This run uses the IHP SG13G2 PDK with a modified .lib file. The gates' delay, capacitance and power values were changed, so the results differ from those of the original IHP SG13G2. The other PDK files (.lef, .gds, wire RC) are unchanged.

## src/rtl/pc_pkg.sv

```systemverilog
// Shared FSM encoding and default vectors for the program-counter generator.
package pc_pkg;

  typedef enum logic [1:0] {
    HOLD  = 2'd0,
    RUN   = 2'd1,
    FLUSH = 2'd2
  } pc_state_e;

  localparam logic [31:0] DEF_RESET_VEC = 32'h0000_8000;
  localparam logic [31:0] DEF_TRAP_VEC  = 32'h0000_0100;

endpackage

```

## src/rtl/pc_ras.sv

```systemverilog
// Circular return-address stack: the pointer marks the top entry, and the count saturates at RAS_DEPTH.
// When the stack is full, a push overwrites the oldest entry.
module pc_ras #(
  parameter int XLEN      = 32,
  parameter int RAS_DEPTH = 4
) (
  input  logic            clk,
  input  logic            rst,
  input  logic            push,
  input  logic            pop,
  input  logic [XLEN-1:0] push_data,
  output logic [XLEN-1:0] top,
  output logic            empty,
  output logic            full
);

  localparam int PW = $clog2(RAS_DEPTH);
  localparam int CW = PW + 1;

  logic [XLEN-1:0] mem_r [RAS_DEPTH];
  logic [PW-1:0]   ptr_r;
  logic [PW-1:0]   wr_ptr_s;
  logic [CW-1:0]   cnt_r;
  logic            pop_s;

  assign top   = mem_r[ptr_r];
  assign empty = (cnt_r == CW'(0));
  assign full  = (cnt_r == CW'(RAS_DEPTH));
  assign pop_s = pop && !empty;

  // A simultaneous push and pop replaces the top entry in place.
  always_comb begin
    if (push && !pop_s) begin
      wr_ptr_s = ptr_r + PW'(1);
    end else begin
      wr_ptr_s = ptr_r;
    end
  end

  // Pointer and occupancy count.
  always_ff @(posedge clk or negedge rst) begin
    if (!rst) begin
      ptr_r <= {PW{1'b0}};
      cnt_r <= {CW{1'b0}};
    end else if (push && !pop_s) begin
      ptr_r <= ptr_r + PW'(1);
      if (!full) begin
        cnt_r <= cnt_r + CW'(1);
      end
    end else if (pop_s && !push) begin
      ptr_r <= ptr_r - PW'(1);
      cnt_r <= cnt_r - CW'(1);
    end
  end

  // Entry storage; contents are meaningless while the count is zero.
  always_ff @(posedge clk) begin
    if (push) begin
      mem_r[wr_ptr_s] <= push_data;
    end
  end

endmodule

```

## src/rtl/pc_gen.sv

```systemverilog
// Fetch program-counter generator with trap, redirect and return-stack prediction.
// It also contains the HOLD/RUN/FLUSH validity FSM.
module pc_gen
  import pc_pkg::*;
#(
  parameter int              XLEN      = 32,
  parameter logic [XLEN-1:0] RESET_VEC = XLEN'(DEF_RESET_VEC),
  parameter logic [XLEN-1:0] TRAP_VEC  = XLEN'(DEF_TRAP_VEC),
  parameter int              INC       = 4,
  parameter int              RAS_DEPTH = 4
) (
  input  logic            clk,
  input  logic            rst,
  input  logic            stall,
  input  logic            redirect,
  input  logic [XLEN-1:0] redirect_target,
  input  logic            trap,
  input  logic            call,
  input  logic            ret,
  output logic [XLEN-1:0] pc,
  output logic [XLEN-1:0] pc_nxt,
  output logic            pc_valid,
  output logic            ras_empty,
  output logic            ras_full,
  output logic            misalign_err,
  output logic            ras_underflow
);

  localparam logic [XLEN-1:0] ALIGN_MASK = XLEN'(INC - 1);

  pc_state_e       state_r;
  pc_state_e       state_nxt_s;
  logic [XLEN-1:0] pc_r;
  logic [XLEN-1:0] pc_inc_s;
  logic [XLEN-1:0] pc_nxt_s;
  logic [XLEN-1:0] tgt_s;
  logic [XLEN-1:0] ras_top_s;
  logic            flush_s;
  logic            adv_s;
  logic            ret_hit_s;
  logic            push_s;
  logic            underflow_s;
  logic            misalign_s;
  logic            pc_valid_r;
  logic            misalign_r;
  logic            underflow_r;

  assign pc_inc_s    = pc_r + XLEN'(INC);
  assign tgt_s       = redirect_target & ~ALIGN_MASK;
  assign flush_s     = trap || redirect;
  assign adv_s       = !stall && !flush_s;
  assign ret_hit_s   = ret && adv_s && !ras_empty;
  assign push_s      = call && adv_s;
  assign underflow_s = ret && adv_s && ras_empty;
  // Misalignment matters only when the redirect actually wins over a trap.
  assign misalign_s  = redirect && !trap && ((redirect_target & ALIGN_MASK) != {XLEN{1'b0}});

  pc_ras #(
    .XLEN      (XLEN),
    .RAS_DEPTH (RAS_DEPTH)
  ) u_ras (
    .clk       (clk),
    .rst       (rst),
    .push      (push_s),
    .pop       (ret_hit_s),
    .push_data (pc_inc_s),
    .top       (ras_top_s),
    .empty     (ras_empty),
    .full      (ras_full)
  );

  // Next-pc selection in priority order.
  always_comb begin
    if (trap) begin
      pc_nxt_s = TRAP_VEC;
    end else if (redirect) begin
      pc_nxt_s = tgt_s;
    end else if (ret_hit_s) begin
      pc_nxt_s = ras_top_s;
    end else if (stall) begin
      pc_nxt_s = pc_r;
    end else begin
      pc_nxt_s = pc_inc_s;
    end
  end

  // FSM next state.
  always_comb begin
    case (state_r)
      HOLD:    state_nxt_s = RUN;
      RUN:     state_nxt_s = flush_s ? FLUSH : RUN;
      FLUSH:   state_nxt_s = flush_s ? FLUSH : RUN;
      default: state_nxt_s = HOLD;
    endcase
  end

  // State, pc and registered status pulses.
  always_ff @(posedge clk or negedge rst) begin
    if (!rst) begin
      state_r     <= HOLD;
      pc_r        <= RESET_VEC;
      pc_valid_r  <= 1'b0;
      misalign_r  <= 1'b0;
      underflow_r <= 1'b0;
    end else begin
      state_r     <= state_nxt_s;
      pc_r        <= pc_nxt_s;
      pc_valid_r  <= (state_nxt_s == RUN);
      misalign_r  <= misalign_s;
      underflow_r <= underflow_s;
    end
  end

  assign pc            = pc_r;
  assign pc_nxt        = pc_nxt_s;
  assign pc_valid      = pc_valid_r;
  assign misalign_err  = misalign_r;
  assign ras_underflow = underflow_r;

endmodule

```

## config.mk

```make
export PLATFORM = ihp-sg13g2
export DESIGN_NAME = pc_gen
export DESIGN_NICKNAME = d
export VERILOG_FILES = /design/src/rtl/pc_pkg.sv /design/src/rtl/pc_ras.sv /design/src/rtl/pc_gen.sv
export SDC_FILE = /design/constraint.sdc
export NUM_CORES = 1
export LEC_CHECK = 0
export BUFFER_PORTS_ARGS = -buffer_cell sg13g2_buf_2
export CAP_MARGIN = 20
export CORE_ASPECT_RATIO = 1.2
export CORE_UTILIZATION = 55
export DETAILED_ROUTE_END_ITERATION = 10
export LIB_FILES = /design/modified/sg13g2_stdcell_typ_1p20V_25C.lib
export PLACE_DENSITY = 0.85
export SKIP_CTS_REPAIR_TIMING = 1
export SYNTH_ARGS = -nofsm -noshare
export SYNTH_HDL_FRONTEND = slang
export SYNTH_SLANG_ARGS = --single-unit
```

## constraint.sdc

```tcl
create_clock -name clk -period 2.2 [get_ports clk]
set_input_delay 0.22 -clock clk [delete_from_list [all_inputs] [get_ports clk]]
set_output_delay 0.22 -clock clk [all_outputs]
set_load 0.05 [all_outputs]
```

## ihp-sg13g2_excerpts/config.mk

```make
# From ihp-sg13g2/config.mk (excerpt)
# The design's config.mk overrides what is set with ?=.
export DONT_USE_CELLS += \
sg13g2_lgcp_1 \
sg13g2_sighold \
sg13g2_slgcp_1 \
sg13g2_dfrbp_2
export IO_PLACER_V ?= Metal2
export IO_PLACER_H ?= Metal3
export CORE_MARGIN ?= 17.5
export PLACE_DENSITY ?= 0.65
export MIN_ROUTING_LAYER    ?= Metal2
export MAX_ROUTING_LAYER    ?= Metal5
```

## ihp-sg13g2_excerpts/tech.lef

```lef
# From ihp-sg13g2/lef/sg13g2_tech.lef (excerpt)
LAYER Metal2
  TYPE ROUTING ;
  DIRECTION VERTICAL ;
  PITCH 0.48 ;
  WIDTH 0.20 ;
END Metal2
LAYER Metal3
  TYPE ROUTING ;
  DIRECTION HORIZONTAL ;
  PITCH 0.42 ;
  WIDTH 0.20 ;
END Metal3
LAYER Metal4
  TYPE ROUTING ;
  DIRECTION VERTICAL ;
  PITCH 0.48 ;
  WIDTH 0.20 ;
END Metal4
LAYER Metal5
  TYPE ROUTING ;
  DIRECTION HORIZONTAL ;
  PITCH 0.42 ;
  WIDTH 0.20 ;
END Metal5
# From ihp-sg13g2/lef/sg13g2_stdcell.lef (excerpt)
SITE CoreSite
  CLASS CORE ;
  SIZE 0.48 BY 3.78 ;
END CoreSite
```

## ihp-sg13g2_excerpts/setRC.tcl

```tcl
# From ihp-sg13g2/setRC.tcl (excerpt)
# Resistance in kohm and capacitance in pF, per um of wire. Final timing uses extracted values instead.
set_layer_rc -layer Metal2 -resistance 2.53519E-03 -capacitance 1.69121E-04
set_layer_rc -layer Metal3 -resistance 1.54329E-03 -capacitance 1.82832E-04
set_layer_rc -layer Metal4 -resistance 6.31424E-04 -capacitance 1.66454E-04
set_layer_rc -layer Metal5 -resistance 6.84051E-04 -capacitance 8.57431E-05
set_wire_rc -signal -resistance 2.07259E-03 -capacitance 1.73072E-04
set_wire_rc -clock -resistance 2.48603E-03 -capacitance 1.44812E-04
```

## ihp-sg13g2_excerpts/modified/cells.lib

```liberty
/* modified .lib (not the original values) */
/* Excerpt of the modified library that the flow read. Cells: for some kinds of gate, the type with
   the most instances after synthesis (run 1). It also covers part of the worst setup path after
   synthesis (run 1). Some of that path's arcs have their delay table, with only the index points
   near the path's slews and loads. Where several tables fit an arc's edges, the slowest sets its
   delay; tables that set no delay on this path are left out. The other tables are samples, cut to
   their first index points. Everything else is left out. */
/* /design/modified/sg13g2_stdcell_typ_1p20V_25C.lib (modified) */
library (sg13g2_stdcell_typ_1p20V_25C) {
  delay_model : table_lookup;
  capacitive_load_unit (1,pf);
  leakage_power_unit : "1pW";
  time_unit : "1ns";
  voltage_unit : "1V";
  nom_voltage : 1.2;
  power_lut_template (POWER_7x7ds1) {
    variable_1 : input_transition_time;
    variable_2 : total_output_net_capacitance;
  }
  lu_table_template (TIMING_DELAY_7x7ds1) {
    variable_1 : input_net_transition;
    variable_2 : total_output_net_capacitance;
  }
  power_lut_template (passive_POWER_7x1ds1) {
    variable_1 : input_transition_time;
  }
  cell (sg13g2_a21oi_1) {
    area : 9.072;
    cell_leakage_power : 61.8176;
    pin (Y) {
      direction : "output";
      function : "!((A1*A2)+B1)";
      timing () {
        related_pin : "A1";
        timing_sense : negative_unate;
        timing_type : combinational;
        cell_rise (TIMING_DELAY_7x7ds1) {
          index_1 ("0.0186, 0.0966");
          index_2 ("0.001, 0.0234, 0.039");
          values ( \
            "0.0572304, 0.218018, 0.327858", \
            "0.0886303, 0.257618, 0.367975" \
          );
        }
      }
    }
    pin (A1) {
      direction : "input";
      capacitance : 0.00304406;
    }
    pin (A2) {
      direction : "input";
      capacitance : 0.00307998;
    }
    pin (B1) {
      direction : "input";
      capacitance : 0.00290707;
    }
  }
  cell (sg13g2_and2_1) {
    area : 9.072;
    cell_leakage_power : 57.7962;
    pin (X) {
      direction : "output";
      function : "(A*B)";
      timing () {
        related_pin : "A";
        timing_sense : positive_unate;
        timing_type : combinational;
        cell_rise (TIMING_DELAY_7x7ds1) {
          index_1 ("0.0186, 0.0966, 0.174");
          index_2 ("0.001, 0.0234");
          values ( \
            "0.0729272, 0.14859", \
            "0.108336, 0.18507", \
            "0.131572, 0.209215" \
          );
        }
      }
    }
    pin (A) {
      direction : "input";
      capacitance : 0.0030765;
    }
    pin (B) {
      direction : "input";
      capacitance : 0.00306871;
    }
  }
  cell (sg13g2_buf_4) {
    area : 14.5152;
    cell_leakage_power : 161.93;
    pin (X) {
      direction : "output";
      function : "A";
    }
    pin (A) {
      direction : "input";
      capacitance : 0.00370215;
    }
  }
  cell (sg13g2_buf_8) {
    area : 23.5872;
    pin (X) {
      direction : "output";
      function : "A";
      timing () {
        related_pin : "A";
        timing_sense : positive_unate;
        timing_type : combinational;
        cell_rise (TIMING_DELAY_7x7ds1) {
          index_1 ("0.174, 0.3294, 0.6408");
          index_2 ("0.001, 0.1872, 0.312");
          values ( \
            "0.1372, 0.225337, 0.275941", \
            "0.178459, 0.271773, 0.321967", \
            "0.235345, 0.339744, 0.389123" \
          );
        }
      }
    }
    pin (A) {
      direction : "input";
      capacitance : 0.00856578;
    }
  }
  cell (sg13g2_dfrbpq_1) {
    area : 48.9888;
    cell_leakage_power : 265.468;
    pin (Q) {
      direction : "output";
      function : "IQ";
      timing () {
        related_pin : "CLK";
        timing_sense : non_unate;
        timing_type : rising_edge;
        cell_rise (TIMING_DELAY_7x7ds1) {
          index_1 ("0.0186, 0.0966");
          index_2 ("0.0234, 0.039, 0.0648");
          values ( \
            "0.290238, 0.346982, 0.441132", \
            "0.34021, 0.397106, 0.490786" \
          );
        }
      }
    }
    pin (CLK) {
      direction : "input";
      capacitance : 0.0034898;
      internal_power () {
        rise_power (passive_POWER_7x1ds1) {
          index_1 ("0.0186, 0.0966");
          values ( \
            "0.0082851, 0.00799537" \
          );
        }
      }
    }
    pin (D) {
      direction : "input";
      capacitance : 0.00178872;
    }
    pin (RESET_B) {
      direction : "input";
      capacitance : 0.00640919;
    }
    ff (IQ,IQN) {
      clear : "RESET_B'";
      clocked_on : "CLK";
      next_state : "D";
    }
  }
  cell (sg13g2_inv_1) {
    area : 5.4432;
    cell_leakage_power : 39.062;
    pin (Y) {
      direction : "output";
      function : "!(A)";
      timing () {
        related_pin : "A";
        timing_sense : negative_unate;
        timing_type : combinational;
        cell_rise (TIMING_DELAY_7x7ds1) {
          index_1 ("0.0186, 0.0966");
          index_2 ("0.001, 0.0234, 0.039");
          values ( \
            "0.0187139, 0.0772562, 0.116605", \
            "0.0362484, 0.115915, 0.156831" \
          );
        }
      }
    }
    pin (A) {
      direction : "input";
      capacitance : 0.00306817;
    }
  }
  cell (sg13g2_mux4_1) {
    area : 38.1024;
    cell_leakage_power : 232.488;
    pin (X) {
      direction : "output";
      function : "(A0*(!S0*!S1))+(A1*(S0*!S1))+(A2*(!S0*S1))+(A3*(S0*S1))";
      timing () {
        related_pin : "A0";
        timing_sense : positive_unate;
        timing_type : combinational;
        cell_rise (TIMING_DELAY_7x7ds1) {
          index_1 ("0.0186, 0.0966, 0.174");
          index_2 ("0.001, 0.0234");
          values ( \
            "0.184241, 0.291015", \
            "0.228398, 0.335352", \
            "0.265324, 0.373549" \
          );
        }
      }
      internal_power () {
        related_pin : "S1";
        rise_power (POWER_7x7ds1) {
          index_1 ("0.0186, 0.0966");
          index_2 ("0.001, 0.0234");
          values ( \
            "0.00855194, 0.00889602", \
            "0.00888935, 0.00930611" \
          );
        }
      }
    }
    pin (A0) {
      direction : "input";
      capacitance : 0.00261546;
    }
    pin (A1) {
      direction : "input";
      capacitance : 0.00259416;
    }
    pin (A2) {
      direction : "input";
      capacitance : 0.00261419;
    }
    pin (A3) {
      direction : "input";
      capacitance : 0.00267224;
    }
    pin (S0) {
      direction : "input";
      capacitance : 0.00775385;
    }
    pin (S1) {
      direction : "input";
      capacitance : 0.00471697;
    }
  }
  cell (sg13g2_nand2_1) {
    area : 7.2576;
    cell_leakage_power : 33.3107;
    pin (Y) {
      direction : "output";
      function : "!(A*B)";
    }
    pin (A) {
      direction : "input";
      capacitance : 0.00392486;
    }
    pin (B) {
      direction : "input";
      capacitance : 0.00405024;
    }
  }
  cell (sg13g2_nand4_1) {
    area : 10.8864;
    pin (Y) {
      direction : "output";
      function : "!(A*B*C*D)";
      timing () {
        related_pin : "C";
        timing_sense : negative_unate;
        timing_type : combinational;
        cell_fall (TIMING_DELAY_7x7ds1) {
          index_1 ("0.0186, 0.0966");
          index_2 ("0.001, 0.0234");
          values ( \
            "0.114825, 0.372815", \
            "0.152018, 0.416298" \
          );
        }
      }
    }
    pin (A) {
      direction : "input";
      capacitance : 0.0039046;
    }
    pin (B) {
      direction : "input";
      capacitance : 0.00409406;
    }
    pin (C) {
      direction : "input";
      capacitance : 0.00411954;
    }
    pin (D) {
      direction : "input";
      capacitance : 0.0040791;
    }
  }
  cell (sg13g2_nor2_1) {
    area : 7.2576;
    cell_leakage_power : 49.7541;
    pin (Y) {
      direction : "output";
      function : "!(A+B)";
    }
    pin (A) {
      direction : "input";
      capacitance : 0.00431777;
    }
    pin (B) {
      direction : "input";
      capacitance : 0.00414507;
    }
  }
  cell (sg13g2_nor4_1) {
    area : 10.8864;
    pin (Y) {
      direction : "output";
      function : "!(A+B+C+D)";
      timing () {
        related_pin : "C";
        timing_sense : negative_unate;
        timing_type : combinational;
        cell_rise (TIMING_DELAY_7x7ds1) {
          index_1 ("0.0186, 0.0966, 0.174");
          index_2 ("0.039, 0.0648");
          values ( \
            "0.542381, 0.842017", \
            "0.568591, 0.868978", \
            "0.592968, 0.893969" \
          );
        }
      }
    }
    pin (A) {
      direction : "input";
      capacitance : 0.00424118;
    }
    pin (B) {
      direction : "input";
      capacitance : 0.00426426;
    }
    pin (C) {
      direction : "input";
      capacitance : 0.00422071;
    }
    pin (D) {
      direction : "input";
      capacitance : 0.00402228;
    }
  }
  cell (sg13g2_o21ai_1) {
    area : 9.072;
    cell_leakage_power : 54.4552;
    pin (Y) {
      direction : "output";
      function : "!((A1+A2)*B1)";
      timing () {
        related_pin : "A1";
        timing_sense : negative_unate;
        timing_type : combinational;
        cell_rise (TIMING_DELAY_7x7ds1) {
          index_1 ("0.0186, 0.0966");
          index_2 ("0.001, 0.0234");
          values ( \
            "0.0735256, 0.24599", \
            "0.104883, 0.281635" \
          );
        }
      }
      internal_power () {
        related_pin : "B1";
        rise_power (POWER_7x7ds1) {
          index_1 ("0.0186, 0.0966");
          index_2 ("0.001, 0.0234");
          values ( \
            "0.0014327, 0.00186716", \
            "0.00130295, 0.00166749" \
          );
        }
      }
    }
    pin (A1) {
      direction : "input";
      capacitance : 0.00320297;
    }
    pin (A2) {
      direction : "input";
      capacitance : 0.00317357;
    }
    pin (B1) {
      direction : "input";
      capacitance : 0.00304915;
    }
  }
  cell (sg13g2_or2_1) {
    area : 9.072;
    cell_leakage_power : 54.0006;
    pin (X) {
      direction : "output";
      function : "(A+B)";
      timing () {
        related_pin : "A";
        timing_sense : positive_unate;
        timing_type : combinational;
        cell_rise (TIMING_DELAY_7x7ds1) {
          index_1 ("0.0186, 0.0966");
          index_2 ("0.001, 0.0234");
          values ( \
            "0.0586214, 0.127235", \
            "0.0972716, 0.166429" \
          );
        }
      }
    }
    pin (A) {
      direction : "input";
      capacitance : 0.00306125;
    }
    pin (B) {
      direction : "input";
      capacitance : 0.00284843;
    }
  }
  cell (sg13g2_tiehi) {
    area : 7.2576;
    cell_leakage_power : 30.1944;
    pin (L_HI) {
      direction : "output";
      function : "1";
    }
  }
  cell (sg13g2_xnor2_1) {
    area : 14.5152;
    cell_leakage_power : 85.6975;
    pin (Y) {
      direction : "output";
      function : "!(A^B)";
    }
    pin (A) {
      direction : "input";
      capacitance : 0.0053407;
    }
    pin (B) {
      direction : "input";
      capacitance : 0.00483389;
    }
  }
  cell (sg13g2_xor2_1) {
    area : 14.5152;
    pin (X) {
      direction : "output";
      function : "(A^B)";
      timing () {
        related_pin : "B";
        timing_sense : positive_unate;
        timing_type : combinational;
        when : "!A";
        cell_rise (TIMING_DELAY_7x7ds1) {
          index_1 ("0.0186, 0.0966, 0.174");
          index_2 ("0.001, 0.0234");
          values ( \
            "0.0651272, 0.176912", \
            "0.0923731, 0.206047", \
            "0.110897, 0.224637" \
          );
        }
      }
    }
    pin (A) {
      direction : "input";
      capacitance : 0.00545801;
    }
    pin (B) {
      direction : "input";
      capacitance : 0.00487883;
    }
  }
}
```

Results with the modified .lib:
* Yosys cells after proc, flatten, opt, wreduce, memory -nomap -nowiden
Memory sizes are Yosys's and may differ from the RTL's.
Index checks and enable logic that the tools add are counted.
** Storage, ports and cells
- Bits in registers :: 42
- Memory bits (writable) :: 128
- Input port bits :: 39
- Output and inout port bits :: 69
- Memories kept :: 1
** Cells by class
- $add $sub $neg :: 5
- Equal/unequal tests :: 5
- Multiplexer cells :: 14
- Reductions and logical operators :: 23
** Memories
- u_ras.mem_r :: words 4, bits a word 32, rd ports 1, clocked after Yosys merged registers in 0, wr ports 1, RTL line pc_ras.sv:20 : logic [XLEN-1:0] mem_r [RAS_DEPTH];
** Operators with widths (number)
- two-way mux 32 bit :: 4
- adder 32 x 3 -> 32 bit, second input constant :: 1
- nonzero test 32 bit :: 1
- logical AND 1 bit :: 10
- two-way mux 3 bit :: 3
- two-way mux 2 bit :: 4
- zero test 1 bit :: 6
- == test 2 x 1 -> 1 bit, second input constant :: 2
- case mux 2 bit (2 select lines) :: 1
- adder 3 x 1 -> 3 bit, second input constant :: 1
- == test 3 bit, second input constant :: 1
- zero test 3 bit :: 1
- subtractor 3 x 1 -> 3 bit, second input constant :: 1
- adder 2 x 1 -> 2 bit, second input constant :: 1
- == test 2 bit, second input constant :: 1
- zero test 2 bit :: 1
- two-way mux 1 bit :: 2
- inequality test 2 bit, second input constant :: 1
- AND reduction 2 bit :: 1
- nonzero test 2 bit :: 1
- OR reduction 2 bit :: 1
- subtractor 2 x 1 -> 2 bit, second input constant :: 1
- logical OR 1 bit :: 1

* Depth between registers and ports, before layout
Gate-level depths: netlist (run 1).
- Word-level depth :: 10
- Gate-level depth with buffers :: 9
- Mapped depth without buffers :: 5

* Hierarchy
A second synthesis (run 1) with hierarchy kept.
** Unflattened totals
- Cells, all modules :: 829
- Area total of the unflattened synthesis :: 16450.4 um^2
** Modules (own cells, without submodules)
- pc_ras :: times used 1, cells each 499, area each 11610.3 um^2, seq. area each 6515.5 um^2
- pc_gen :: times used 1, cells each 330, area each 4840.1 um^2, seq. area each 1763.6 um^2

* Least setup slack after synthesis (run 1)
Ideal clock, no wire load.
- Path type :: register to register
- From :: reg pc_r[3] (netlist: pc[3])
- To :: reg pc_r[7] (netlist: pc[7])
- Library setup time :: 0.442 ns
- Data arrival time :: 2.057 ns
- Slack :: -0.299 ns
- Cell stages (with the launch flop) :: 9
- Clock period less this slack :: 2.499 ns
- Path through :: dfrbpq_1 > buf_8 > nand4_1 > buf_4 > buf_2 > nor3_1 > xor2_1 > nor3_1 > nor4_1
** On the way
- Cells in the longest elaborated chain, start to end :: 5
** Ends and longest elaborated chain
- start, declared :: RTL line pc_gen.sv:33 : logic [XLEN-1:0] pc_r;
- start signal, assigned :: RTL line pc_gen.sv:107 : pc_r <= pc_nxt_s;
- adder 32 x 3 -> 32 bit :: RTL line pc_gen.sv:48 : assign pc_inc_s = pc_r + XLEN'(INC);
- two-way mux 32 bit :: RTL line pc_gen.sv:80 : end else if (stall) begin
- two-way mux 32 bit :: RTL line pc_gen.sv:78 : end else if (ret_hit_s) begin
- two-way mux 32 bit :: RTL line pc_gen.sv:76 : end else if (redirect) begin
- two-way mux 32 bit :: RTL line pc_gen.sv:74 : if (trap) begin
- named net pc_nxt[7] :: RTL line pc_gen.sv:21 : output logic [XLEN-1:0] pc_nxt,
The timed path passes the listed nets, and every way through them passes these cells.
A chain may end at the register's enable or synchronous reset.

* Final worst setup path (run 1)
- From :: reg pc_r[8] (netlist: pc[8])
- To :: out pc_nxt[20]
** On the way
- Cells in the longest elaborated chain, start to end :: 5
** Ends and longest elaborated chain (RTL line)
- adder 32 x 3 -> 32 bit :: pc_gen.sv:48
- two-way mux 32 bit :: pc_gen.sv:80
- two-way mux 32 bit :: pc_gen.sv:78
- two-way mux 32 bit :: pc_gen.sv:76
- two-way mux 32 bit :: pc_gen.sv:74
- end, declared :: pc_gen.sv:21
No other way between the ends.

* Cells and area after synthesis (run 1), for the excerpt's cell types
** Instances and area
- dfrbpq_1 :: number 169, total area 8279.1 um^2
- o21ai_1 :: number 112, total area 1016.1 um^2
- nand2_1 :: number 106, total area 769.3 um^2
- xnor2_1 :: number 54, total area 783.8 um^2
- a21oi_1 :: number 42, total area 381.0 um^2
- nor2_1 :: number 38, total area 275.8 um^2
- mux4_1 :: number 32, total area 1219.3 um^2
- buf_4 :: number 26, total area 377.4 um^2
- buf_8 :: number 24, total area 566.1 um^2
- nor4_1 :: number 22, total area 239.5 um^2
- inv_1 :: number 17, total area 92.5 um^2
- nand4_1 :: number 14, total area 152.4 um^2
- xor2_1 :: number 8, total area 116.1 um^2
- or2_1 :: number 6, total area 54.4 um^2
- and2_1 :: number 3, total area 27.2 um^2
- tiehi :: number 1, total area 7.3 um^2
- other types (22) :: number 151, total area 1737.4 um^2
- all cells :: number 825, total area 16094.7 um^2

* Worst setup path after synthesis (run 1), arc by arc
Ideal clock, no wire load.
** Launch
- Path type :: register to register
- Clock arrival at the launching flip-flop :: 0.0000 ns
** Arc by arc
- dfrbpq_1 :: timing arc CLK to Q, edge in and out rise to rise, input transition 0.0000 ns, fanout 2, output load 0.0587 pF, cell delay 0.4070 ns
- buf_8 :: timing arc A to X, edge in and out rise to rise, input transition 0.3204 ns, fanout 6, output load 0.0275 pF, cell delay 0.1893 ns
- nand4_1 :: timing arc C to Y, edge in and out rise to fall, input transition 0.0474 ns, fanout 1, output load 0.0036 pF, cell delay 0.1581 ns
- buf_4 :: timing arc A to X, edge in and out fall to fall, input transition 0.1892 ns, fanout 8, output load 0.0324 pF, cell delay 0.1750 ns
- buf_2 :: timing arc A to X, edge in and out fall to fall, input transition 0.0524 ns, fanout 10, output load 0.0426 pF, cell delay 0.1545 ns
- nor3_1 :: timing arc C to Y, edge in and out fall to rise, input transition 0.0884 ns, fanout 1, output load 0.0050 pF, cell delay 0.1124 ns
- xor2_1 :: timing arc B to X, edge in and out rise to rise, input transition 0.1139 ns, fanout 1, output load 0.0042 pF, cell delay 0.1129 ns
- nor3_1 :: timing arc C to Y, edge in and out rise to fall, input transition 0.0563 ns, fanout 1, output load 0.0042 pF, cell delay 0.0434 ns
- nor4_1 :: timing arc C to Y, edge in and out fall to rise, input transition 0.0580 ns, fanout 2, output load 0.0518 pF, cell delay 0.7042 ns
** End of the path
- Data arrival time :: 2.0569 ns
- Data required time :: 1.7577 ns
- Slack :: -0.2992 ns

Results with the modified .lib:
==> results of run 1 <==
==> per-layer routing <==
metal   routed length (um)  GRT usage [%]  share of wire (%)
Metal2               20100           28.5                 52
Metal4                3760          0.803                9.7
Metal5                  41              0               0.11
Metal3               14700           14.7                 38
==> sequential cells by signal (all words and copies together), names as in the netlist <==
name / flops
u_ras.mem_r: 128
pc: 32
u_ras.cnt_r: 3
state_r: 2
u_ras.ptr_r: 2
misalign_err: 1
ras_underflow: 1
==> critical path: cells and delay by family (launching register included) <==
family	cells	cell delay [ns]
AND/OR/NAND/NOR	3	0.70
buffers and inverters	3	0.56
flip-flops	1	0.27
AO/OA/AOI/OAI	1	0.17
XOR/XNOR	1	0.10
==> report_power, final <==
group | switching (mW) | total (mW) | internal (mW)
logic | 1.22 | 2.43 | 1.21
registers | 0.427 | 4.46 | 4.04
clock network | 1.15 | 2.83 | 1.68
total | 2.80 | 9.73 | 6.93
==> worst max path at each step <==
stage                                        end       startpoint  depth (start not counted)  slack, ns
floorplan                       pc[19]$_DFF_PN0_  pc[3]$_DFF_PN0_                          9      -0.04
global placement                      pc_nxt[24]  pc[8]$_DFF_PN0_                          8       0.11
detailed placement  u_ras.mem_r[3][22]$_DFFE_PP_  pc[7]$_DFF_PN0_                          8       0.06
CTS                                   pc_nxt[22]  pc[7]$_DFF_PN0_                          8      -0.45
global route                          pc_nxt[20]  pc[8]$_DFF_PN0_                          8      -0.41
finish                                pc_nxt[20]  pc[8]$_DFF_PN0_                          8      -0.27
==> placed cells by master, fill, tap and decap left out, drive strengths merged, types with 4 or more instances in the layout <==
cell	n
a21o	4
a21oi	43
a22oi	22
buf	364
dfrbpq	169
dlygate4sd3	4
inv	17
mux2	22
mux4	32
nand2	107
nand2b	9
nand3	7
nand4	14
nor2	40
nor2b	10
nor3	25
nor4	26
o21ai	112
or2	8
tiehi	128
xnor2	54
xor2	8
==> cell type report <==
cell class	count	area, um2
sequential	169	8320
multi-input combinational	554	6780
clock buffer	62	1660
inverter	17	92.5
tie	128	929
fill	1104	7930
timing repair buffer	306	3080
==> kinds of logic (layout without fill, tap and decap cells) <==
family	Yosys count	count (layout)
muxes	54	54
buffers and inverters	101	385
DFF	169	169
AOI/OAI and AO/OA	183	183
and+or+nand+nor	255	255
xor gates and xnor gates	62	62
other	1	128
==> per-stage QoR <==
| stage | total power [mW] | util, % | worst slack [ns] |
|---|---|---|---|
| after floorplan | 6.19 | - | -0.0371 |
| after global placement | 6.60 | 62.2 | 0.110 |
| after detailed placement | 6.68 | 62.2 | 0.0585 |
| after CTS | 9.50 | 67.9 | -0.451 |
| after global routing | 10.1 | 72.5 | -0.409 |
| final | 9.73 | 72.5 | -0.272 |
==> results_dict.tcl, run 1 <==
set metrics [dict create \
    violations "fanout limit, setup timing" \
    layout-drive-gt1-share_pct 24.0 \
    status "finished, violations left" \
    grt_max_degree 17 \
    max-vdd-ir-drop_v 0.00618 \
    synthMuxAreaShare_pct 10.1 \
    holdPathStages 3 \
    rsz0062_at_grt "true" \
    post-route-period-util_pct 112 \
    crit_arrival_ns 2.25 \
    synth-main-ff-cell "dfrbpq_1" \
    max_stage_delay_ns 0.31 \
    coreArea_um2 28800 \
    yosys_warnings 1 \
    relSlewSlack_pct 82.9 \
    vias 8130 \
    yosys.area_share.simple_pct 13.9 \
    dpl.cell_count 1085 \
    r2r.worst_path.cells 16 \
    yosysMostFrequentCell "dfrbpq_1" \
    synth_common_cells "dfrbpq_1 (169), o21ai_1 (112), nand2_1 (106)" \
    grt_pass1_wl_mm 51.3 \
    cts-root-buf "buf_8" \
    wire_per_inst_um 31.2 \
    h-tree-depth 5 \
    drt_iter0_drc 591 \
    grt_overflow 0 \
    cts_tree "done" \
    portBuffers 107 \
    dpl_cell_area_um2 17900 \
    antenna_cells 0 \
    crit_chain "nand4_1 > buf_2 > or3_2 > buf_1 > nor4_2 > xnor2_1 > o21ai_1 > buf_4" \
    min_to "pc[2]$_DFF_PN0_" \
    die_h_um 222 \
    synth_xor_area_share_pct 5.59 \
    slew_viol_final 0 \
    worstReg2RegStart "pc[4]$_DFF_PN0_" \
    netlist_area_um2 16100 \
    yosysUniqueCellTypes 38 \
    reg2reg_to "pc[8]$_DFF_PN0_" \
    finClkSkew_ns 0.0109 \
    max_freq_mhz 405 \
    timing_hold_violations_final 0 \
    vias_per_cell 6.58 \
    max_slew.worst_pin.slew_ns 0.428 \
    tapCellCount 0 \
    hp-start "redirect_target[2]" \
    leakage_nw 347 \
    rows 49 \
    gp_congestion 0.496 \
    final_nets 1264 \
    grt_use_total_pct 10.6 \
    critPathSlowestCell "nand4_1" \
    synth_compound_area_share_pct 10.7 \
    powerDensity_nw_per_um2 466 \
    postRouteWirelength_mm 38.6 \
    syn_area_per_cell_um2 19.5 \
    ant_nets 0 \
    drc 0 \
    cts_buffers 49 \
    postLayoutSetupSlackWorst_ns -0.272 \
    drv_fanout 1 \
    fin_cells 1236 \
    clkSinkCount 169 \
    clk_latency_ns 0.45 \
    min_period_ns 2.47 \
    r2r_slack_ns 0.02 \
    synth_top_area_cell "dfrbpq_1" \
    worstPathMaxFanout 7 \
    clkTransAtPathRegs_ns 0.04 \
    die_area_um2 42500 \
    ys_ff_latch 169 \
    setup_violations 20 \
    worstSetupPathType "reg -> out" \
    dp_hpwl_mm 24.8 \
    start_kind "flip-flop" \
    hold_path.class "in -> reg" \
    synth.area.top_cells "dfrbpq_1 (51%), mux4_1 (7.6%), o21ai_1 (6.3%)" \
    antenna_found_initial 0 \
    ys_seq_area_share_pct 51.4 \
    fin_area_um2 20900 \
    area_delta_synth_final_pct 29.7 \
    initial_core_util_pct 55.9 \
    dr.pass1.iters 5 \
    cp-end-kind "output pin" \
    crit_required_ns 1.98 \
    synthesis.instances 825 \
    yosysTopAreaCellShare_pct 51.4 \
    grt_pass1_vias 7225 \
    die_x_um 191 \
    cts_buffer_depth 3 \
    fin_setup_tns_ns -3.48 \
    cap_viol_max_count 0 \
    pin_count 108 \
    synth_comb_area_leader "simple AND/OR/NAND/NOR gates" \
    whs_ns 0.0261 \
]
Power figures use the tool's default switching activity.
==> inputs of run 2 (changes only) <==
- CTS_BUF_LIST: not set -> sg13g2_buf_8
Results with the modified .lib:
==> results_dict.tcl, run 2 (synthesis results as in run 1) <==
set metrics [dict create \
    status "finished, violations left" \
    violations "fanout limit, setup timing" \
    final_cell_mix "dfrbpq_1 (146), buf_1 (146), tiehi (128)" \
    gp_congestion 0.496 \
    initial_core_util_pct 55.9 \
    dr.pass1.iters 5 \
    crit_required_ns 1.98 \
    post-route-period-util_pct 110 \
    regArea_um2 8320 \
    wire_per_inst_um 29.9 \
    fin_cells 1235 \
    cts_tree "done" \
    top_register "u_ras.mem_r" \
    clk_latency_ns 0.38 \
    cap_viol_max_count 0 \
    dpl.cell_count 1085 \
    ant_nets 0 \
    multi_input_area_um2 6760 \
    start_kind "flip-flop" \
    max_slew.worst_pin.slew_ns 0.411 \
    antenna_cells 0 \
    grt_overflow 0 \
    die_h_um 222 \
    rows 49 \
    timing_hold_violations_final 0 \
    relSlewSlack_pct 83.6 \
    hold_path.class "in -> reg" \
    tapCellCount 0 \
    critPathLaunch "pc[8]$_DFF_PN0_" \
    crit_chain "nand4_1 > buf_2 > or2_2 > or4_1 > a221oi_1 > a21oi_2 > buf_8" \
    drv_fanout 1 \
    finalPower_mw 9.07 \
    powerDensity_nw_per_um2 448 \
    wl_metal2_mm 19.5 \
    worstPathMaxFanout 5 \
    slew_viol_final 0 \
    cts-root-buf "buf_8" \
    crit_arrival_ns 2.21 \
    antenna_found_initial 0 \
    whs_ns 0.0803 \
    vias_per_cell 6.39 \
    drt_iter0_drc 570 \
    postLayoutSetupSlackWorst_ns -0.226 \
    clkTransAtPathRegs_ns 0.03 \
    largest_register_ffs 128 \
    wl_metal4_mm 3.22 \
    dp_hpwl_mm 24.8 \
    area_delta_synth_final_pct 25.9 \
    vias 7887 \
    coreArea_um2 28800 \
    worstSetupPathType "reg -> out" \
    leakage_nw 357 \
    pin_count 108 \
    cts_buffers 49 \
    cts_buffer_depth 3 \
    setup_violations 20 \
    grt_pass1_wl_mm 50.0 \
    portBuffers 107 \
    grt_use_total_pct 10.3 \
    layout-drive-gt1-share_pct 22.6 \
    die_area_um2 42500 \
    critPathSlowestCell "nand4_1" \
    clkSinkCount 169 \
    max_freq_mhz 412 \
    top_layer "Metal5" \
    n_fill_cell 1177 \
    h-tree-depth 5 \
    grt_max_degree 17 \
    max_stage_delay_ns 0.32 \
    critPathTopFamily "simple AND/OR/NAND/NOR gates" \
    min_period_ns 2.43 \
    cp-end-kind "output pin" \
    postRouteWirelength_mm 36.9 \
    worstReg2RegStart "pc[4]$_DFF_PN0_" \
    finClkSkew_ns 0.0112 \
    max-vdd-ir-drop_v 0.00624 \
    dp_slack_ns 0.0585 \
    grt_pass1_vias 7237 \
    final_nets 1263 \
    drc 0 \
    die_x_um 191 \
    rsz0062_at_grt "true" \
    critPathBufInv 2 \
    hp-start "redirect_target[1]" \
    wl_metal3_mm 14.2 \
]
-- run 2: cell types whose count changed in the layout (fill, tap and decap cells not counted), moves of 3 or more --
cell / before / now
buf_1: 143 / 146
buf_16: 17 / 1
buf_4: 46 / 39
buf_8: 53 / 62
dlygate4sd3_1: 4 / 0
inv_1: 17 / 30
-- run 2: path summary, 6_finish.rpt --
kind	to	slack (ns)	cells after the start
max reg2reg	pc[8]$_DFF_PN0_	0.02	16
min reg2reg	u_ras.mem_r[2][29]$_DFFE_PP_	0.39	2
max	pc_nxt[31]	-0.23	7
min	misalign_err$_DFF_PN0_	0.08	3
max in group asynchronous	pc[30]$_DFF_PN0_	1.51	2
min in group asynchronous	u_ras.ptr_r[0]$_DFFE_PN0P_	0.19	1
-- run 2: per-layer routing --
| layer | up-vias | GRT usage [%] |
|---|---|---|
| Metal4 | 4 | 0.645 |
| Metal3 | 435 | 14.8 |
| Metal5 | - | 0 |
| Metal2 | 3693 | 27.3 |
| Metal1 | 3755 | - |
-- run 2: cell type report --
class,count,share of cell area (%)
sequential,169,41.1
multi-input combinational,554,33.3
timing repair buffer,305,14.5
clock buffer,49,5.70
tie,128,4.58
inverter,17,0.457
clock inverter,13,0.349
-- run 2: power breakdown --
group          internal, mW  switching, mW
registers              4.04          0.419
clock network          1.19           1.05
logic                  1.19           1.19
total                  6.42           2.66
-- run 2: worst reg2reg max path, stage delays in order, from the launching register on --
cell      delay (ns)
dfrbpq_2        0.27
nand4_1         0.21
buf_4           0.18
buf_8           0.11
buf_16          0.09
nor3_2          0.08
xor2_1          0.13
a21oi_2         0.09
o21ai_1         0.18
buf_1           0.14
buf_1           0.10
buf_1           0.08
buf_1           0.07
buf_1           0.07
buf_1           0.08
buf_1           0.08
buf_1           0.08
-- run 2: through the flow --
step / util (%) / area, um2 / TNS [ns]
6_report: 70.4 / 20300 / -2.48
5_1_grt: 70.4 / 20300 / -5.51
4_1_cts: 66.4 / 19100 / -5.93
3_5_place_dp: 62.2 / 17900 / 0
3_3_place_gp: 62.2 / 17900 / 0
2_1_floorplan: - / 17200 / -0.205
==> inputs of run 3 (changes only) <==
- GPL_ROUTABILITY_DRIVEN: not set -> 0
- clock period: 2.2 -> 2.4 ns (I/O delays scaled with it)
Results with the modified .lib:
==> results_dict.tcl, run 3 (synthesis results as in run 1) <==
set metrics [dict create \
    status "finished, violations left" \
    violations "fanout limit, setup timing" \
    die_area_um2 42500 \
    hold_path.class "in -> reg" \
    dr.pass1.iters 4 \
    tapCellCount 0 \
    start_kind "flip-flop" \
    powerDensity_nw_per_um2 419 \
    worstSetupPathType "reg -> out" \
    drc 0 \
    crit_required_ns 2.16 \
    vias 7367 \
    antenna_found_initial 0 \
    ant_nets 0 \
    critPathSlowestCell "or4_2" \
    clkTransAtPathRegs_ns 0.04 \
    critPathBufInv 2 \
    area_delta_synth_final_pct 21.5 \
    whs_ns 0.114 \
    layout_commonest_cell "dfrbpq_1" \
    grt_pass1_vias 7165 \
    regArea_um2 8300 \
    final_cell_mix "dfrbpq_1 (156), tiehi (128), buf_2 (118)" \
    reg2reg_to "u_ras.mem_r[0][2]$_DFFE_PP_" \
    min_period_ns 2.42 \
    top_register "u_ras.mem_r" \
    max_slew.worst_pin.slew_ns 0.544 \
    n_fill_cell 1313 \
    pin_count 108 \
    antenna_cells 0 \
    vias_per_cell 6.19 \
    grt_max_degree 17 \
    layout-drive-gt1-share_pct 20.4 \
    cp-end-kind "output pin" \
    cts_tree "done" \
    dp_slack_ns 0.180 \
    largest_register_ffs 128 \
    coreArea_um2 28800 \
    wire_per_inst_um 28.3 \
    worstPathMaxFanout 7 \
    switching_power_mw 2.35 \
    relSlewSlack_pct 78.3 \
    initial_core_util_pct 55.9 \
    slew_viol_final 0 \
    die_h_um 222 \
    setup_violations 1 \
    internal-power_mw 5.85 \
    finClkSkew_ns 0.0102 \
    leakage_nw 364 \
    postLayoutSetupSlackWorst_ns -0.0174 \
    cts_buffers 49 \
    cap_viol_max_count 0 \
    max-vdd-ir-drop_v 0.0184 \
    fin_area_um2 19600 \
    crit_chain "nand4_1 > buf_2 > or4_2 > or4_1 > a221oi_1 > a21oi_2 > buf_8" \
    max_freq_mhz 414 \
    rows 49 \
    drt_iter0_drc 547 \
    cts_buffer_depth 3 \
    portBuffers 107 \
    dp_hpwl_mm 25.2 \
    timing_hold_violations_final 0 \
    multi_input_area_um2 6640 \
    clk_latency_ns 0.37 \
    crit_arrival_ns 2.18 \
    final_nets 1220 \
    grt_use_total_pct 10.3 \
    critPathTopFamily "simple AND/OR/NAND/NOR gates" \
    max_stage_delay_ns 0.38 \
    grt_pass1_wl_mm 50.2 \
    power_frac_comb_pct 25.8 \
    die_x_um 191 \
    switching_share_pct 28.6 \
    clkSinkCount 169 \
    worst-path-stages 7 \
    drv_fanout 1 \
    post-route-period-util_pct 101 \
    h-tree-depth 5 \
    cts-root-buf "buf_8" \
    grt_overflow 0 \
    r2r.worst_path.cells 7 \
    worstReg2RegStart "u_ras.ptr_r[1]$_DFFE_PN0P_" \
    power_frac_seq_pct 49.5 \
    postRouteWirelength_mm 33.7 \
    dpl_cell_area_um2 17600 \
    min_to "misalign_err$_DFF_PN0_" \
    rsz0062_at_grt "true" \
    clkPwrFrac_pct 24.7 \
    holdPathStages 3 \
    postLayoutCoreUtil_pct 67.9 \
    hp-start "redirect_target[1]" \
    r2r_slack_ns 0.35 \
]
-- run 3: cell count changes in the layout (fill, tap and decap cells not counted), sizes merged --
cell  delta
buf     -43
inv      -2
-- run 3: per-layer routing --
metal / vias up / track usage, % / routed length, um
Metal5: - / 0 / 44
Metal2: 3432 / 27.0 / 18100
Metal3: 273 / 15.2 / 13800
Metal4: 11 / 0.433 / 1810
Metal1: 3651 / - / -
-- run 3: cell type report --
cell class,instances,share of cell area [%]
tie cells,128,4.75
inverters,17,0.473
clock inverters,11,0.306
multi-input cells,554,33.9
clock buffers,49,5.91
repair buffers,262,12.2
flip-flops and latches,169,42.4
-- run 3: power groups by stage --
stage	combinational (mW)	clock (mW)	sequential, mW
4_1_cts	2.06	2.03	4.06
2_1_floorplan	1.64	0	4.03
6_report	2.11	2.02	4.06
3_3_place_gp	1.98	0	4.05
3_5_place_dp	2.04	0	4.09
5_1_grt	2.27	2.16	4.12
-- run 3: worst max path at each step --
stage                             to             start  slack (ns)
floorplan           pc[21]$_DFF_PN0_   pc[8]$_DFF_PN0_        0.01
global placement          pc_nxt[22]   pc[8]$_DFF_PN0_        0.26
detailed placement        pc_nxt[12]   pc[3]$_DFF_PN0_        0.18
CTS                       pc_nxt[12]   pc[3]$_DFF_PN0_       -0.23
global route              pc_nxt[31]  pc[12]$_DFF_PN0_       -0.12
finish                    pc_nxt[31]  pc[12]$_DFF_PN0_       -0.02
-- run 3: metrics by stage --
step	setup TNS [ns]	instances	power, mW
4_1_cts	-1.78	1138	8.15
3_3_place_gp	0	1078	6.04
3_5_place_dp	0	1078	6.13
2_1_floorplan	0	952	5.67
5_1_grt	-0.618	1190	8.54
6_report	-0.0174	1190	8.19
-- run 3: worst reg2reg max path, delay by kind of cell (launching register included) --
| family | cells | stage delay [ns] |
|---|---|---|
| buffers and inverters | 3 | 0.70 |
| DFF | 1 | 0.43 |
| muxes | 1 | 0.37 |
| and+or+nand+nor | 2 | 0.32 |
| AOI/OAI and AO/OA | 1 | 0.07 |
